--- config.mk ---
export PLATFORM = ihp-sg13g2
export DESIGN_NAME = matrix_seq_ctrl
export DESIGN_NICKNAME = d
export VERILOG_FILES = /design/src/rtl/matrix_pkg.sv /design/src/rtl/mac_q_sat.sv /design/src/rtl/matrix_seq_ctrl.sv
export SDC_FILE = /design/constraint.sdc
export NUM_CORES = 2
export LEC_CHECK = 0
export BUFFER_PORTS_ARGS = -buffer_cell sg13g2_buf_2
export CAP_MARGIN = 10
export CORE_ASPECT_RATIO = 0.8
export CORE_MARGIN = 20
export CORE_UTILIZATION = 59
export DETAILED_ROUTE_END_ITERATION = 12
export MAX_ROUTING_LAYER = Metal4
export PLACE_DENSITY = 0.88
export SLEW_MARGIN = 25
export SYNTH_ARGS = -nofsm -noshare
export SYNTH_HDL_FRONTEND = slang
export SYNTH_SLANG_ARGS = --single-unit
--- constraint.sdc ---
create_clock -name clock -period 7 [get_ports clock]
set_input_delay 0.35 -clock clock [delete_from_list [all_inputs] [get_ports clock]]
set_output_delay 0.35 -clock clock [all_outputs]
set_load 0.005 [all_outputs]
--- src/rtl/matrix_pkg.sv ---
// Shared types and helpers for the matrix-vector sequencer and its MAC lane.
package matrix_pkg;

  localparam int unsigned N     = 64;
  localparam int unsigned W     = 16;
  localparam int unsigned ACC_W = W + $clog2(N);

  typedef enum logic [1:0] {IDLE, RUN, DRAIN, OUT} stateT;

  // Clamp an unsigned accumulator to its low w bits, all ones on overflow.
  function automatic logic [63:0] satNarrow(input logic [63:0] acc, input int unsigned w);
    logic [63:0] mask;
    mask = (64'd1 << w) - 64'd1;
    return ((acc & ~mask) != 64'd0) ? mask : (acc & mask);
  endfunction

endpackage

--- src/rtl/mac_q_sat.sv ---
// Fixed-point multiply-accumulate lane: upper-half product term, clear/hold, saturated view.
module mac_q_sat #(
  parameter int unsigned W     = 16,
  parameter int unsigned ACC_W = 22
) (
  input  logic         clock,
  input  logic         reset,
  input  logic         clear,
  input  logic         en,
  input  logic [W-1:0] a,
  input  logic [W-1:0] b,
  output logic [W-1:0] sat_c
);

  logic [2*W-1:0]   prod;
  logic [W-1:0]     term;
  logic [ACC_W-1:0] acc;
  logic [ACC_W-1:0] accNext;

  always_comb begin
    prod    = (2*W)'(a) * (2*W)'(b);
    term    = prod[2*W-1:W];
    accNext = acc;
    if (clear) begin
      accNext = '0;
    end else if (en) begin
      accNext = acc + ACC_W'(term);
    end
  end

  always_ff @(posedge clock) begin
    if (!reset) begin
      acc <= '0;
    end else begin
      acc <= accNext;
    end
  end

  // Saturated value of what acc holds after this edge, so a caller can register it in step.
  assign sat_c = W'(matrix_pkg::satNarrow(64'(accNext), W));

endmodule

--- src/rtl/matrix_seq_ctrl.sv ---
// Time-multiplexed matrix-vector product sequencer: streams B row-major through one MAC lane.
module matrix_seq_ctrl #(
  parameter int unsigned N  = matrix_pkg::N,
  parameter int unsigned W  = matrix_pkg::W,
  parameter int unsigned AW = 12
) (
  input  logic                 clock,
  input  logic                 reset,
  input  logic                 start,
  input  logic [N*W-1:0]       vec_a,
  output logic                 busy,
  output logic                 done,
  output logic                 mem_rd,
  output logic [AW-1:0]        mem_addr,
  input  logic [W-1:0]         mem_rdata,
  output logic                 res_valid,
  input  logic                 res_ready,
  output logic [$clog2(N)-1:0] res_idx,
  output logic [W-1:0]         res_data
);

  import matrix_pkg::stateT;
  import matrix_pkg::IDLE;
  import matrix_pkg::RUN;
  import matrix_pkg::DRAIN;
  import matrix_pkg::OUT;

  localparam int unsigned LOGN  = $clog2(N);
  localparam int unsigned ACC_W = W + LOGN;

  stateT            state, stateNext;
  logic [LOGN-1:0]  row, rowNext;
  logic [LOGN-1:0]  col, colNext;
  logic [LOGN-1:0]  colD;
  logic [N*W-1:0]   vecA, vecANext;
  logic             rdValid;
  logic             accClear;
  logic [W-1:0]     aSel;
  logic [W-1:0]     sat_c;

  logic             busyNext, doneNext, memRdNext, resValidNext;
  logic [AW-1:0]    memAddrNext;
  logic [LOGN-1:0]  resIdxNext;
  logic [W-1:0]     resDataNext;

  // Read data lands one cycle after the strobe; colD pairs it with its vector element.
  assign aSel = vecA[colD*W +: W];

  mac_q_sat #(.W(W), .ACC_W(ACC_W)) macLane (
    .clock (clock),
    .reset (reset),
    .clear (accClear),
    .en    (rdValid),
    .a     (aSel),
    .b     (mem_rdata),
    .sat_c (sat_c)
  );

  always_ff @(posedge clock) begin
    if (!reset) begin
      state     <= IDLE;
      row       <= '0;
      col       <= '0;
      colD      <= '0;
      vecA      <= '0;
      rdValid   <= 1'b0;
      busy      <= 1'b0;
      done      <= 1'b0;
      mem_rd    <= 1'b0;
      mem_addr  <= '0;
      res_valid <= 1'b0;
      res_idx   <= '0;
      res_data  <= '0;
    end else begin
      state     <= stateNext;
      row       <= rowNext;
      col       <= colNext;
      colD      <= col;
      vecA      <= vecANext;
      rdValid   <= (state == RUN);
      busy      <= busyNext;
      done      <= doneNext;
      mem_rd    <= memRdNext;
      mem_addr  <= memAddrNext;
      res_valid <= resValidNext;
      res_idx   <= resIdxNext;
      res_data  <= resDataNext;
    end
  end

  always_comb begin
    stateNext = state;
    rowNext   = row;
    colNext   = col;
    vecANext  = vecA;
    accClear  = 1'b0;
    doneNext  = 1'b0;

    case (state)
      IDLE: begin
        if (start) begin
          vecANext  = vec_a;
          rowNext   = '0;
          colNext   = '0;
          accClear  = 1'b1;
          stateNext = RUN;
        end
      end
      RUN: begin
        if (col == LOGN'(N - 1)) begin
          stateNext = DRAIN;
        end else begin
          colNext = col + 1'b1;
        end
      end
      DRAIN: begin
        stateNext = OUT;
      end
      OUT: begin
        if (res_ready) begin
          if (row == LOGN'(N - 1)) begin
            doneNext  = 1'b1;
            stateNext = IDLE;
          end else begin
            rowNext   = row + 1'b1;
            colNext   = '0;
            accClear  = 1'b1;
            stateNext = RUN;
          end
        end
      end
      default: begin
        stateNext = IDLE;
      end
    endcase

    // Outputs are registered, so they are decoded from the state being entered.
    busyNext     = (stateNext != IDLE);
    memRdNext    = (stateNext == RUN);
    memAddrNext  = memRdNext ? AW'({rowNext, colNext}) : '0;
    resValidNext = (stateNext == OUT);
    resIdxNext   = resValidNext ? rowNext : '0;
    resDataNext  = resValidNext ? sat_c : '0;
  end

endmodule
==> flow_metrics.tcl <==
set metrics [dict create \
    ys.flop_type "dfrbpq_1" \
    relSlewSlack_pct 47.1 \
    cts.sinks 1105 \
    ys_types 43 \
    final_util_pct 76.6 \
    layoutNonFillerInstCount 11776 \
    start_util_pct 59.6 \
    nets 12807 \
    routed_via_density 7.27 \
    cts_tree "built" \
    p_total_mw 18.9 \
    rows 109 \
    die_h_um 456 \
    power_frac_comb_pct 17.3 \
    dp_cells 11009 \
    crit_required_ns 7.30 \
    swShare_pct 23.6 \
    yosysWarnings 1 \
    ctsLongestPathBuffers 4 \
    dieArea_um2 255000 \
    rsz0062_at_grt "true" \
    clkPwrFrac_pct 34.3 \
    p_leak_nw 4510 \
    antenna_found_initial 3 \
    gp_congestion 0.819 \
    post-route-period-util_pct 101 \
    switching_power_mw 4.44 \
    vias 85570 \
    cts_made_buffers 188 \
    synth_seq_area_share_pct 42.5 \
    powerDensity_nw_per_um2 115 \
    synth.ff_latch_count 1105 \
    r2r-start "colD[2]" \
    dr.pass1.iters 6 \
    maxSlewViolCount 0 \
    startpoint "colD[2]" \
    holdCritPathClass "input port to flip-flop" \
    drv_fanout 1 \
    critPathLaunchType "flip-flop" \
    status "complete, but fails checks" \
    wl_per_cell_um 41.9 \
    cpMostUsedCell "buf_1" \
    overflow 0 \
    worstSetupPathType "flip-flop to flip-flop" \
    critPathSlowestCell "nand2b_1" \
    peakVddDrop_mv 6.61 \
    finClkSkew_ns 0.0407 \
    grt_pass1_wl_um 665000 \
    area_growth_pct 28.6 \
    setup_viol 19 \
    netlist_area_um2 127000 \
    cp.arrival_ns 7.38 \
    ios 1082 \
    io_buffers 1081 \
    htree_levels 5 \
    violations "max-fanout violations, negative setup slack" \
    finalWirelength_um 493000 \
    drcViolationCount 0 \
    worst_slack_ns -0.0849 \
    drtIter0Drc 12379 \
    cp-end-kind "flip-flop" \
    core_area_um2 214000 \
    cts-root-buf "buf_16" \
    postSynthCellCount 8494 \
    avgSynthCellArea_um2 15.0 \
    track_usage_pct 31.9 \
    period_minus_slack_ns 7.08 \
    hold_viol 0 \
    hpwl_um 344000 \
    seqPwrFrac_pct 48.4 \
    worst_pin_slew_ns 1.33 \
    final.hold.worst_slack_ns 0.109 \
    hp-start "vec_a[857]" \
    insertion_delay_ns 0.45 \
    critical-path-max-stage-delay_ns 0.25 \
    drt.antenna.violating_nets 0 \
    drv_cap 0 \
    nWellTaps 0 \
    grt_pass1_vias 74470 \
    path_clk_slew_ns 0.02 \
    cp_max_fo 8 \
    grt_max_degree 17 \
    layout-drive-gt1-share_pct 14.6 \
    chipWidth_um 559 \
    max_freq_mhz 141 \
    internal_power_mw 14.4 \
]
==> timing repair <==
action                                 in CTS  in global routing
hold buffers                              320                 40
pin swaps                                  14                181
setup endpoints to repair                  24                 29
setup buffers                              18                192
resized for setup                          20                272
endpoints found under the hold margin     320                 40
==> metal layers <==
metal / share of wire (%) / wire length [um] / vias up / global-route usage (%)
Metal1: - / - / 34918 / -
Metal2: 42 / 207000 / 40368 / 56.9
Metal3: 40 / 197000 / 10284 / 33.5
Metal4: 18 / 89100 / 0 / 4.84
Metal5: 0 / 0 / - / -
==> Yosys cell counts (69+ instances only) <==
cell | count | area, um2
xnor2_1 | 300 | 4350
a21oi_1 | 1240 | 11200
buf_1 | 667 | 4840
buf_2 | 104 | 943
xor2_1 | 96 | 1390
nand3_1 | 165 | 1500
nand4_1 | 86 | 936
nor3_1 | 106 | 962
mux2_1 | 280 | 5080
nor2_1 | 361 | 2620
mux4_1 | 139 | 5300
nor2b_1 | 69 | 626
o21ai_1 | 319 | 2890
a21o_1 | 111 | 1410
dfrbpq_1 | 1105 | 54100
inv_1 | 86 | 468
a22oi_1 | 91 | 987
buf_8 | 78 | 1840
nand2_1 | 2443 | 17700
nand2b_1 | 109 | 989
and2_1 | 112 | 1020
buf_4 | 70 | 1020
==> cells by family after synthesis <==
group / count (synthesis) / share of synthesized area, %
flops: 1105 / 42.5
other cells: 1 / 0.00570
buf+inv: 1025 / 7.69
xor+xnor: 396 / 4.51
mux: 419 / 8.15
compound gates: 1833 / 13.8
simple gates: 3715 / 23.3
==> area by class of cell <==
cell class | instances | area (um2)
multi-input combinational | 6363 | 64000
sequential | 1105 | 54100
fill | 7895 | 50000
timing repair buffer | 2908 | 28100
clock buffer | 199 | 9030
tie | 1105 | 8020
inverter | 92 | 528
clock inverter | 3 | 23.6
antenna | 1 | 5.44
==> registers in the layout (all words and copies together) (netlist names) <==
register / flops
row: 6
mem_rd: 1
done: 1
mem_addr: 12
res_idx: 6
vecA: 1024
macLane.acc: 22
res_valid: 1
rdValid: 1
state: 2
busy: 1
colD: 6
col: 6
res_data: 16
==> worst max-delay path: cells and delay by family (launching register included) <==
family,cells,cell delay [ns]
and+or+nand+nor,23,3.28
buffers and inverters,14,1.70
AOI/OAI and AO/OA,13,1.61
DFF,1,0.19
xor gates and xnor gates,1,0.16
==> power groups by stage <==
stage / clock (mW) / combinational (mW) / sequential [mW]
after floorplan: 0 / 1.79 / 9.09
after global placement: 0 / 2.62 / 9.14
final: 6.47 / 3.26 / 9.12
after global routing: 6.55 / 3.45 / 9.13
after CTS: 6.18 / 2.90 / 9.10
after detailed placement: 0 / 2.73 / 9.15
==> final timing paths <==
check	end	slack, ns	cells after the start
setup / recovery	res_data[11]	-0.08	51
hold / removal	vecA[857]	0.11	3
setup reg to reg	res_data[11]	-0.08	51
hold reg to reg	vecA[946]	0.30	2
==> stage by stage <==
stage	setup WS, ns	setup TNS, ns	cell area [um2]
after floorplan	1.22	0	135000
after global placement	0.0315	0	146000
after detailed placement	-0.188	-3.11	146000
after CTS	0.00185	0	160000
after global routing	-0.461	-10.26	164000
final	-0.0849	-1.21	164000
==> layout by cell type (no fill, tap or decap), types with 33 or more instances in the layout <==
cell	n
a21o_1	107
a21oi_1	1216
a21oi_2	33
a221oi_1	61
a22oi_1	91
and2_1	108
and3_1	36
buf_1	1208
buf_16	204
buf_2	1222
buf_4	56
buf_8	57
dfrbpq_1	1100
dlygate4sd3_1	360
inv_1	86
mux2_1	269
mux4_1	139
nand2_1	2431
nand2b_1	103
nand3_1	165
nand4_1	86
nor2_1	350
nor2b_1	62
nor3_1	96
o21ai_1	319
or2_1	45
tiehi	1105
xnor2_1	300
xor2_1	96
Note: power is estimated with default switching activity, not from simulation.
